### src/rtl/pong_pkg.sv
// pong_pkg: shared geometry, colours and game-state encoding for the pong pixel generator.
package pong_pkg;
    localparam logic [9:0] H_VIS       = 10'd640;
    localparam logic [9:0] V_VIS       = 10'd480;
    localparam logic [9:0] REFR_Y      = V_VIS + 10'd1;
    localparam logic [9:0] WALL_X_L    = 10'd32;
    localparam logic [9:0] WALL_X_R    = 10'd35;
    localparam logic [9:0] PAD_X_L     = 10'd600;
    localparam logic [9:0] PAD_X_R     = 10'd603;
    localparam logic [9:0] PAD_H       = 10'd72;
    localparam logic [9:0] PAD_LAST    = PAD_H - 10'd1;
    localparam logic [9:0] PAD_V       = 10'd4;
    localparam logic [9:0] BALL_SIZE   = 10'd8;
    localparam logic [9:0] BALL_LAST   = BALL_SIZE - 10'd1;
    localparam logic [9:0] BALL_V      = 10'd2;
    localparam logic [9:0] PAD_Y_INIT  = 10'd204;
    localparam logic [9:0] BALL_X_INIT = 10'd316;
    localparam logic [9:0] BALL_Y_INIT = 10'd236;
    localparam int         MISS_FRAMES = 60;
    localparam logic [11:0] COL_BG    = 12'hFFF;
    localparam logic [11:0] COL_WALL  = 12'h00F;
    localparam logic [11:0] COL_PAD   = 12'h0F0;
    localparam logic [11:0] COL_BALL  = 12'hF00;
    localparam logic [11:0] COL_BLANK = 12'h000;
    typedef enum logic [1:0] {IDLE = 2'd0, PLAY = 2'd1, MISS = 2'd2} state_t;
    function automatic logic in_range(input logic [9:0] v, input logic [9:0] lo, input logic [9:0] hi);
        return v >= lo && v <= hi;
    endfunction
endpackage

### src/rtl/pong_ball.sv
// pong_ball: ball position, velocity and wall/paddle/miss collision detection, stepped once per frame.
module pong_ball
    import pong_pkg::*;
(
    input  logic       clk,
    input  logic       reset,
    input  logic       refr_tick_i,
    input  state_t     state_i,
    input  logic [9:0] pad_y_i,
    output logic [9:0] ball_x_o,
    output logic [9:0] ball_y_o,
    output logic       hit_o,
    output logic       miss_o
);
    localparam logic [9:0] V_POS = BALL_V;
    localparam logic [9:0] V_NEG = -BALL_V;
    logic [9:0] x_q, y_q, dx_q, dy_q, dx_d, dy_d, x_r, y_b;
    assign x_r = x_q + BALL_LAST;
    assign y_b = y_q + BALL_LAST;
    always_comb begin
        miss_o = x_r >= H_VIS - 10'd1;
        hit_o  = !miss_o && in_range(x_r, PAD_X_L, PAD_X_R) && y_b >= pad_y_i && y_q <= pad_y_i + PAD_LAST;
        dx_d   = x_q <= WALL_X_R ? V_POS : hit_o ? V_NEG : dx_q;
        dy_d   = y_q <= BALL_V ? V_POS : y_b >= V_VIS - 10'd1 - BALL_V ? V_NEG : dy_q;
    end
    // Position moves with the velocity held before this frame's bounce decisions.
    always_ff @(posedge clk) begin
        if (!reset || (refr_tick_i && state_i == IDLE)) begin
            x_q  <= BALL_X_INIT;
            y_q  <= BALL_Y_INIT;
            dx_q <= V_NEG;
            dy_q <= V_POS;
        end else if (refr_tick_i && state_i == PLAY) begin
            x_q  <= x_q + dx_q;
            y_q  <= y_q + dy_q;
            dx_q <= dx_d;
            dy_q <= dy_d;
        end
    end
    assign ball_x_o = x_q;
    assign ball_y_o = y_q;
endmodule

### src/rtl/pong_graph.sv
// pong_graph: pong object rendering, paddle control, game FSM and hit counter downstream of vga_sync.
module pong_graph
    import pong_pkg::*;
(
    input  logic        clk,
    input  logic        reset,
    input  logic        p_tick,
    input  logic        video_on,
    input  logic [9:0]  pixel_x,
    input  logic [9:0]  pixel_y,
    input  logic [1:0]  btn,
    input  logic        start,
    output logic [11:0] rgb,
    output logic [7:0]  hit_cnt,
    output logic        miss
);
    localparam int MW = $clog2(MISS_FRAMES);
    localparam logic [MW-1:0] MCNT_LAST = MW'(MISS_FRAMES - 1);
    state_t          state_q;
    logic [9:0]      pad_q, ball_x, ball_y;
    logic [MW-1:0]   mcnt_q;
    logic [7:0]      hit_q;
    logic            miss_q, refr_tick, ball_hit, ball_miss, wall_on, pad_on, ball_on;
    logic [11:0]     rgb_q, col_d;
    assign refr_tick = p_tick && pixel_x == 10'd0 && pixel_y == REFR_Y;
    pong_ball u_ball (
        .clk        (clk),
        .reset      (reset),
        .refr_tick_i(refr_tick),
        .state_i    (state_q),
        .pad_y_i    (pad_q),
        .ball_x_o   (ball_x),
        .ball_y_o   (ball_y),
        .hit_o      (ball_hit),
        .miss_o     (ball_miss)
    );
    always_ff @(posedge clk) begin
        if (!reset)
            pad_q <= PAD_Y_INIT;
        else if (refr_tick && btn == 2'b10 && pad_q + PAD_LAST < V_VIS - 10'd1 - PAD_V)
            pad_q <= pad_q + PAD_V;
        else if (refr_tick && btn == 2'b01 && pad_q > PAD_V)
            pad_q <= pad_q - PAD_V;
    end
    always_ff @(posedge clk) begin
        if (!reset) begin
            state_q <= IDLE;
            hit_q   <= '0;
            miss_q  <= 1'b0;
            mcnt_q  <= '0;
        end else begin
            miss_q <= refr_tick && state_q == PLAY && ball_miss;
            if (refr_tick)
                case (state_q)
                    IDLE: if (start) begin
                        state_q <= PLAY;
                        hit_q   <= '0;
                    end
                    PLAY: if (ball_miss) begin
                        state_q <= MISS;
                        mcnt_q  <= '0;
                    end else if (ball_hit && hit_q != 8'hFF)
                        hit_q <= hit_q + 1'b1;
                    MISS: if (mcnt_q == MCNT_LAST) state_q <= IDLE;
                          else mcnt_q <= mcnt_q + 1'b1;
                    default: state_q <= IDLE;
                endcase
        end
    end
    always_comb begin
        wall_on = in_range(pixel_x, WALL_X_L, WALL_X_R);
        pad_on  = in_range(pixel_x, PAD_X_L, PAD_X_R) && in_range(pixel_y, pad_q, pad_q + PAD_LAST);
        ball_on = state_q == PLAY && in_range(pixel_x, ball_x, ball_x + BALL_LAST)
                  && in_range(pixel_y, ball_y, ball_y + BALL_LAST);
        col_d   = !video_on ? COL_BLANK : wall_on ? COL_WALL : pad_on ? COL_PAD : ball_on ? COL_BALL : COL_BG;
    end
    always_ff @(posedge clk) begin
        if (!reset)
            rgb_q <= COL_BLANK;
        else if (p_tick)
            rgb_q <= col_d;
    end
    assign rgb     = rgb_q;
    assign hit_cnt = hit_q;
    assign miss    = miss_q;
endmodule
### config.mk
export PLATFORM = asap7
export DESIGN_NAME = pong_graph
export DESIGN_NICKNAME = d
export VERILOG_FILES = /design/src/rtl/pong_pkg.sv /design/src/rtl/pong_ball.sv /design/src/rtl/pong_graph.sv
export SDC_FILE = /design/constraint.sdc
export NUM_CORES = 1
export LEC_CHECK = 0
export BUFFER_PORTS_ARGS = -buffer_cell BUFx2_ASAP7_75t_R
export CORE_ASPECT_RATIO = 0.6
export CORE_MARGIN = 1
export CORE_UTILIZATION = 61
export CORNER = TC
export DETAILED_ROUTE_END_ITERATION = 7
export GPL_TIMING_DRIVEN = 0
export MAX_ROUTING_LAYER = M5
export PLACE_DENSITY = 0.83
export SYNTH_ARGS = -nofsm -noshare
export SYNTH_HDL_FRONTEND = slang
export SYNTH_SLANG_ARGS = --single-unit
### constraint.sdc
# times in ps, capacitances in fF
create_clock -name clk -period 550 [get_ports clk]
set_input_delay 27.5 -clock clk [delete_from_list [all_inputs] [get_ports clk]]
set_output_delay 27.5 -clock clk [all_outputs]
set_load 0.5 [all_outputs]
==> results of run 1 <==
sequential cells by signal, indices dropped and copies added (netlist names):
name             cells
hit_cnt              8
mcnt_q               6
miss                 1
pad_q                8
rgb                  3
state_q              2
u_ball.ball_x_o      9
u_ball.ball_y_o      9
u_ball.dx_q          1
u_ball.dy_q          1
cell type report:
cell class | instances | area share (%)
Clock inverter | 1 | 0.09144
Multi-Input combinational cell | 470 | 65.95
Buffer | 56 | 5.212
Tap cell | 62 | 2.268
Inverter | 73 | 4.005
Clock buffer | 7 | 0.9876
Timing Repair Buffer | 43 | 3.932
Sequential cell | 48 | 17.56
cells in the mapped netlist, drive strengths merged:
cell type  instances
OA222              5
OR5                8
NOR2              21
FA                 6
AOI221             1
AO221             14
XNOR2             35
AND3              28
AO33               1
OA33               2
OA221              1
AOI211             3
INV               73
AND2              34
OAI22              2
AOI22              2
AND5               7
XOR2              13
AND4              18
AO211              2
OAI21             22
OR2               23
AO22               8
OR3               32
OA211             19
AO21              53
OA22               3
NOR3               3
AOI21              8
MAJ                6
AO32              13
DFFHQN            48
BUF               56
OA31               4
OA21              31
OR4               15
NAND2             27
per-layer routing:
layer | up-vias | track usage [%]
M5 | 0 | 1.549
M7 | - | -
M6 | 0 | -
M4 | 34 | 4.361
M1 | 2398 | -
M3 | 575 | 21.25
M2 | 3321 | 31.49
stage by stage:
stage          instance area, sq um  setup slack (ps)
5_1_grt                       79.72             69.22
6_report                      79.72             84.93
3_5_place_dp                  78.79             82.96
2_1_floorplan                 73.92             111.5
3_3_place_gp                  78.79             92.04
4_1_cts                       79.65             86.60
worst reg2reg max path, stage by stage (launching register included):
cell and delay (ps):
DFFHQNx1 85, INVx1 56, FAx1 32, INVx1 20, FAx1 20, INVx1 20, FAx1 42, OR3x1 46
OR2x2 28, OR3x1 29, AO221x1 30, XNOR2x2 29, AND2x2 19
kinds of logic after synthesis:
kind of cell | after synthesis
adder cells (fa/ha/maj) | 12
AND/OR/NAND/NOR | 216
buffers and inverters | 129
flip-flops | 48
XOR/XNOR | 48
AO/OA/AOI/OAI | 194
power groups by stage:
stage	Clock, mW	Sequential, mW	Combinational [mW]
after floorplan	0	0.107	0.0216
after global placement	0	0.107	0.0301
after detailed placement	0	0.107	0.0306
after CTS	0.0624	0.103	0.0308
after global routing	0.0653	0.103	0.0324
final	0.0623	0.103	0.0312
worst max-delay path by stage:
stage / start / to / slack (ps) / cells past startpoint
after floorplan: u_ball.dx_q[8] / u_ball.ball_x_o[9] / 112 / 12
after global placement: u_ball.dx_q[8] / u_ball.ball_x_o[9] / 92 / 12
after global routing: u_ball.dx_q[8] / u_ball.ball_x_o[9] / 69 / 12
after detailed placement: u_ball.dx_q[8] / u_ball.ball_x_o[9] / 83 / 12
final: u_ball.dx_q[8] / u_ball.ball_x_o[9] / 85 / 12
after CTS: u_ball.dx_q[8] / u_ball.ball_x_o[9] / 87 / 12
cell usage in the layout (no fill, tap or decap), types with 7 or more instances in the layout:
cell      synthesis  layout
BUFx2            55      99
INVx1            73      73
AO21x1           52      52
DFFHQNx1         48      48
XNOR2x2          35      35
AND2x2           33      33
OR3x1            32      32
OA21x2           31      31
AND3x1           28      28
NAND2x1          27      27
OR2x2            23      23
OAI21x1          22      22
NOR2x1           21      21
OA211x2          19      19
AND4x1           18      18
OR4x1            15      15
AO221x1          14      14
XOR2x2           13      13
AO32x1           13      13
AOI21x1           8       8
OR5x1             8       8
AO22x1            8       8
AND5x1            7       7
==> run metrics, run 1 <==
core outline area=118.4 sq um; post_cts resized=0; CTS H-tree depth=2; Synth cell types=40; Layout Cells excl Fill=760; Fin. Hold Viols=0; Final Cycle Share=84.56%; Placed Instances=751; via count=6328; grt total ovfl=0; sequential fraction of design power=52.4%; largest area contributor in the netlist=DFFHQNx1; largest net degree at the start of global routing=15; Util after Layout=67.32%; Area Overhead vs Synth=7.849%; class of the worst hold path=in2reg; RSZ-0062 raised after global routing=no; reg2reg path depth=12; Comb pwr share=15.9%; Tot GR Track Use=15.66%; register area share after synthesis=18.93%; Hold-fix buffers, CTS=0; YS warnings=1; WHS Path Cells=3; XOR/XNOR share of the synthesized area=10.41%; M3 routed wirelength=732 um; largest family of logic cells by synthesized area=compound AO/OA/AOI/OAI gates; Multi-input gate area=52.58 sq um; Fillers=680; P_sw=51.34 uW; Simple-Gate Fraction of Synth Area=27.18%; setup TNS=0 ps; Sink Count=48; TritonCTS clock tree=built; Cell Pwr Density=2463 nW/um^2; DRC Markers=0; Leak=82.19 nW; top area cells in the synthesized netlist=DFFHQNx1, XNOR2x2, AO21x1; wire length on M2=661 um; Setup-failing EPs final=0; Avg Inst Size Synth=0.1143 sq um; Setup Buffers After CTS=0; critical setup path kind=reg2reg; maximum vdd drop=0.001145 V; status=completed; worst path required time=600 ps; Ports=48; Tmin final=465.1 ps; Sw Share=26.14%; syn_nets=680; Crit. End Element=flop; Site Rows=31; Final Wtd Congestion=0.6679; Initial DRT Pass Iterations=4; WL per Instance=2.250 um; Register Area=14.00 sq um; total power=196.4 uW; Arr. time, crit path=515 ps; Starting Density=62.42%; hold_sp=p_tick; DR vias/cell=8.326; reg-to-reg slack, setup=85 ps; Die Wd=16.21 um; WL final=1710 um; CP max stage cell=DFFHQNx1; first-pass GRT wire length=2682 um; CP max stage delay=85 ps; post-synth top area share=18.93%; Worst-Margin Slew=101.3 ps; critical path buffer and inverter count=3; hpwl dp=1358 um; Max-Cap Viols=0; Clock Latency Late Sink=60 ps; Hold WS=8.490 ps; nets=730; compound-cell area share of the yosys netlist=30.81%; fmax=2.150 GHz; family with the most delay on the worst path=simple AND/OR/NAND/NOR gates; Slew Limit Fails=0; clock skew=3.836 ps; Pint=145.0 uW; share of layout cells above drive strength 1=41.12%; die height=10.53 um; clock root buffer=BUFx4; clock power share=31.7%; Synth Cell Area=73.92 sq um; reg2reg start=u_ball.dx_q[8]; Yosys reg bits=48; highest routed layer=M5; Reg clk slew, reported paths=28 ps; Bufs on Longest Clock Path=2; initial drt markers=222; ANT cells=0; reg-to-reg endpoint=u_ball.ball_x_o[9]; worst hold endpoint=rgb[7]; Rel. slew slack=68.35%; CP startpoint kind=flop; detailed-routed wire length on M4=294 um; vias in the first global route=5481; crit path max fanout=9; total CTS buffers=5; Post-Syn Instances=647; post-synthesis adder-cell area fraction=2.722%; Routed Antenna Nets=0; crit-path cells=INVx1 -> FAx1 -> INVx1 -> FAx1 -> INVx1 -> FAx1 -> OR3x1 -> OR2x2 -> OR3x1 -> AO221x1 -> XNOR2x2 -> AND2x2; number of port buffers=42; die area=170.7 sq um
(Power assumes the default switching activity.)
==> inputs of run 2 (changes only) <==
--- a/config.mk
+++ b/config.mk
@@ -5,10 +5,11 @@
 export SDC_FILE = /design/constraint.sdc
 export NUM_CORES = 1
 export LEC_CHECK = 0
+export ABC_AREA = 1
 export BUFFER_PORTS_ARGS = -buffer_cell BUFx2_ASAP7_75t_R
 export CORE_ASPECT_RATIO = 0.6
 export CORE_MARGIN = 1
-export CORE_UTILIZATION = 61
+export CORE_UTILIZATION = 62
 export CORNER = TC
 export DETAILED_ROUTE_END_ITERATION = 7
 export GPL_TIMING_DRIVEN = 0
==> constraint.sdc (replaced) <==
# times in ps, capacitances in fF
create_clock -name clk -period 460 [get_ports clk]
set_input_delay 23 -clock clk [delete_from_list [all_inputs] [get_ports clk]]
set_output_delay 23 -clock clk [all_outputs]
set_load 0.5 [all_outputs]
==> run metrics, run 2 <==
status=completed; Yosys reg bits=48; total CTS buffers=5; Final Cycle Share=94.89%; Tmin final=436.5 ps; most frequent cells in the layout=INVx1, NOR2x1, NAND2x1; worst path required time=509 ps; CTS H-tree depth=2; Die Wd=17.43 um; Fin. Hold Viols=0; WL final=1930 um; Starting Density=64.56%; fmax=2.291 GHz; nets=911; core outline area=137.1 sq um; Clock Latency Late Sink=61 ps; CP startpoint kind=flop; Util after Layout=68.87%; Crit. End Element=flop; Slew Limit Fails=0; Worst-Margin Slew=102.5 ps; CP max stage cell=DFFHQNx1; largest area contributor in the netlist=DFFHQNx1; top area cells in the synthesized netlist=DFFHQNx1, AOI21x1, OAI21x1; critical path buffer and inverter count=5; ANT cells=0; Avg Inst Size Synth=0.1067 sq um; number of port buffers=39; grt total ovfl=0; final instance area=94.43 sq um; Arr. time, crit path=486 ps; maximum vdd drop=0.001527 V; Layout Cells excl Fill=945; Cell Pwr Density=2492 nW/um^2; DR vias/cell=7.502; vias in the first global route=6440; Max-Cap Viols=0; Post-synth top cells=INVx1, NOR2x1, NAND2x1; Setup-failing EPs final=0; YS warnings=1; Ports=48; Synth Flop Type=DFFHQNx1; TritonCTS clock tree=built; syn_nets=863; die height=11.26 um; CP max stage delay=87 ps; Synth cell types=38; initial drt markers=139; RSZ-0062 raised after global routing=no; hpwl dp=1619 um; clock root buffer=BUFx4; Initial DRT Pass Iterations=4; Sink Count=48; WL per Instance=2.042 um; clock skew=4.856 ps; via count=7089; family with the most delay on the worst path=buffers and inverters; register area share after synthesis=15.81%; Reg clk slew, reported paths=30 ps; Routed Antenna Nets=0; most common cell in the netlist=INVx1; total power=235.3 uW; Tot GR Track Use=15.59%; post-synth top area share=15.81%; Area Overhead vs Synth=6.670%; class of the worst hold path=in2reg; post-place instance area=93.30 sq um; Leak=94.78 nW; first-pass GRT wire length=3060 um; die area=196.1 sq um; Placed Instances=935; DRC Markers=0; Synth Cell Area=88.53 sq um; Bufs on Longest Clock Path=2; Site Rows=33; Post-Syn Instances=830; crit path max fanout=7; Rel. slew slack=67.96%; Final Wtd Congestion=0.6470; Worst path most repeated cell=INVx1; Async SR Flop Fraction=0%; most common cell after layout, fill and taps aside=INVx1; crit-path cells=INVx2 -> FAx1 -> INVx1 -> FAx1 -> INVx1 -> FAx1 -> AOI21x1 -> INVx1 -> AO21x1 -> AND2x2 -> INVx1 -> AO21x1 -> NAND3x1 -> OAI21x1 -> AOI21x1; share of layout cells above drive strength 1=25.60%; Fillers=745; largest net degree at the start of global routing=17; critical setup path kind=reg2reg
-- run 2: cell types whose count changed after synthesis, moves of 21 or more --
cell / previous run / this run
NAND2x1: 27 / 84
XNOR2x2: 35 / 3
XOR2x2: 13 / 35
OR2x2: 23 / 2
INVx1: 73 / 133
BUFx2: 55 / 27
AOI21x1: 8 / 71
OAI21x1: 22 / 69
NOR2x1: 21 / 87
-- run 2: per-layer routing --
metal	GRT usage [%]	vias up	routed length, um
M5	1.141	0	23
M7	-	-	0
M3	23.26	472	889
M2	30.49	3814	789
M4	2.978	33	227
M1	-	2770	-
M6	-	0	0
-- run 2: final cells by class --
cell class                      count  area, sq um  share of cell area [%]
Buffer                             48        4.184                   4.431
Clock buffer                        5       0.5103                  0.5404
Clock inverter                      3       0.4666                  0.4941
Inverter                          139        6.197                   6.562
Multi-Input combinational cell    595        64.17                   67.95
Sequential cell                    48        14.00                   14.82
Tap cell                           66        1.925                   2.038
Timing Repair Buffer               41        2.989                   3.165
-- run 2: what timing repair did --
action,CTS,global route
hold buffers,2,0
setup endpoints to repair,0,2
setup buffers,0,0
resized for setup,0,1
endpoints found under the hold margin,4,0
-- run 2: cells by family after synthesis --
group	after synthesis	share of synthesized area, %
flip-flops	48	15.81
buffers and inverters	187	11.71
adder cells (fa/ha/maj)	12	2.273
AND/OR/NAND/NOR	309	33.81
XOR/XNOR	38	6.884
AO/OA/AOI/OAI	236	29.51
-- run 2: path summary, 6_finish.rpt --
path | from | end | slack [ps] | cells past startpoint
setup reg to reg | u_ball.dx_q[8] | u_ball.ball_x_o[9] | 23 | 15
hold reg to reg | mcnt_q[3] | mcnt_q[3] | 69 | 2
hold / removal | p_tick | rgb[3] | 8 | 4
setup / recovery | u_ball.dx_q[8] | u_ball.ball_x_o[9] | 23 | 15
-- run 2: report_power, final --
| group | leakage [nW] | internal (mW) | switching, mW |
|---|---|---|---|
| sequential | 10.4 | 0.123 | 0.000111 |
| clock | 0.892 | 0.0234 | 0.0460 |
| combinational | 83.5 | 0.0178 | 0.0253 |
-- run 2: tightest hold or removal path, stage by stage --
cell and delay [ps]:
BUFx2 20, AND2x2 24, OAI21x1 8, AOI21x1 8
-- run 2: through the flow --
step	hold slack, ps	setup WS (ps)	TNS [ps]
after floorplan	45.52	26.89	0
after global placement	64.24	9.431	0
after detailed placement	65.05	-1.224	-1.224
after CTS	5.418	0.7156	0
after global routing	7.058	5.240	0
final	7.752	23.49	0
==> inputs of run 3 (changes only) <==
==> config.mk (replaced) <==
export PLATFORM = asap7
export DESIGN_NAME = pong_graph
export DESIGN_NICKNAME = d
export VERILOG_FILES = /design/src/rtl/pong_pkg.sv /design/src/rtl/pong_ball.sv /design/src/rtl/pong_graph.sv
export SDC_FILE = /design/constraint.sdc
export NUM_CORES = 1
export LEC_CHECK = 0
export CORE_ASPECT_RATIO = 0.6
export CORE_MARGIN = 1
export CORE_UTILIZATION = 65
export CORNER = TC
export DETAILED_ROUTE_END_ITERATION = 7
export DONT_BUFFER_PORTS = 1
export GPL_TIMING_DRIVEN = 0
export MAX_ROUTING_LAYER = M5
export PLACE_DENSITY = 0.84
export SYNTH_ARGS = -nofsm -noshare
export SYNTH_HDL_FRONTEND = slang
export SYNTH_SLANG_ARGS = --single-unit
==> constraint.sdc (replaced) <==
# times in ps, capacitances in fF
create_clock -name clk -period 460 [get_ports clk]
set_input_delay 69 -clock clk [delete_from_list [all_inputs] [get_ports clk]]
set_output_delay 69 -clock clk [all_outputs]
set_load 0.5 [all_outputs]
==> run metrics, run 3 (synthesis results as in run 1) <==
DR vias/cell=8.488; Worst path most repeated cell=BUFx2; status=completed; crit-path cells=BUFx2 -> OR4x2 -> AO21x1 -> XOR2x2 -> OA21x2 -> OAI21x1 -> OR5x1 -> OA31x2 -> BUFx2 -> OR3x1 -> AOI21x1; DRC Markers=0; first-pass GRT wire length=2639 um; CP max stage delay=62 ps; Tmin final=448.6 ps; clock root buffer=BUFx4; Slew Limit Fails=0; Site Rows=30; CTS H-tree depth=2; Final Wtd Congestion=0.6511; Worst-Margin Slew=97.04 ps; Util after Layout=69.29%; Ports=48; Rel. slew slack=69.68%; setup TNS=0 ps; core outline area=111.1 sq um; share of layout cells above drive strength 1=37.71%; Arr. time, crit path=496 ps; clock skew=5.287 ps; fmax=2.229 GHz; Setup Buffers After CTS=0; nets=687; Max-Cap Viols=0; initial drt markers=179; vias in the first global route=5303; Starting Density=66.54%; CP startpoint kind=flop; pre-CTS setup slack=-23.24 ps; Setup-failing EPs final=0; Sink Count=48; RSZ-0062 raised after global routing=no; WL final=1666 um; grt total ovfl=0; via count=6069; Worst Slack Setup Final=11.36 ps; WL per Instance=2.330 um; Bufs on Longest Clock Path=2; TritonCTS clock tree=built; die area=161.8 sq um; number of port buffers=0; most frequent cells in the layout=INVx1, BUFx2, AO21x1; CP max stage cell=OR4x2; Fillers=604; Cell Pwr Density=3223 nW/um^2; die height=10.26 um; Tot GR Track Use=16.07%; Clock Latency Late Sink=61 ps; Leak=79.09 nW; Fin. Hold Viols=0; worst path required time=507 ps; Final Cycle Share=97.53%; Die Wd=15.77 um; Area Overhead vs Synth=4.141%; maximum vdd drop=0.002291 V; Reg clk slew, reported paths=30 ps; crit path max fanout=10; Initial DRT Pass Iterations=4; ANT cells=0; Routed Antenna Nets=0; largest net degree at the start of global routing=16; critical setup path kind=reg2reg; most common cell after layout, fill and taps aside=INVx1; hpwl dp=1324 um; total CTS buffers=5; Crit. End Element=flop; class of the worst hold path=in2reg
run 3: repair_timing:
item,4_1_cts,5_1_grt
setup endpoints to repair,1,6
hold endpoints to repair,0,0
resized for setup,1,2
hold buffers,0,0
run 3: path summary, 6_finish.rpt:
kind | startpoint | endpoint | slack [ps] | cells after the start
worst min-delay path | p_tick | rgb[7] | 20 | 2
worst max-delay path | pad_q[4] | hit_cnt[0] | 11 | 11
worst max register to register | pad_q[4] | hit_cnt[0] | 11 | 11
worst min register to register | mcnt_q[2] | mcnt_q[2] | 70 | 2
run 3: metal layers:
layer | track usage [%] | up-vias | wire (um) | part of all wire [%]
M3 | 20.65 | 531 | 694 | 42
M7 | - | - | 0 | 0
M5 | 1.720 | 0 | 28 | 1.7
M6 | - | 0 | 0 | 0
M1 | - | 2312 | - | -
M2 | 33.26 | 3190 | 630 | 38
M4 | 5.105 | 36 | 312 | 19
run 3: worst max-delay path: cells and delay by family (launching register included):
family,cells,cell delay (ps)
AND/OR/NAND/NOR,3,150
buffers and inverters,2,69
flip-flops,1,53
XOR/XNOR,1,44
AO/OA/AOI/OAI,5,113
run 3: per-stage QoR:
stage	cells	cell area, sq um	hold slack [ps]	total power [mW]
5_1_grt	715	76.98	18.33	0.2533
3_5_place_dp	707	75.67	69.81	0.1574
3_3_place_gp	707	75.67	68.57	0.1570
4_1_cts	715	76.91	20.35	0.2485
2_1_floorplan	647	73.92	66.54	0.1543
6_report	715	76.98	20.28	0.2481
run 3: final cells by class:
class,count,area (sq um),area share (%)
clock inverters,1,0.07290,0.09470
plain buffers,56,4.155,5.398
well taps,60,1.750,2.273
multi-input cells,470,52.65,68.39
clock buffers,7,1.152,1.496
inverters,73,3.208,4.167
flip-flops and latches,48,14.00,18.18
run 3: report_power, final:
group          switching, mW  total (mW)  leakage [nW]  internal [mW]
Combinational         0.0144      0.0294          67.0         0.0149
Sequential          0.000235       0.123          10.4          0.123
Clock                 0.0444      0.0957          1.70         0.0514
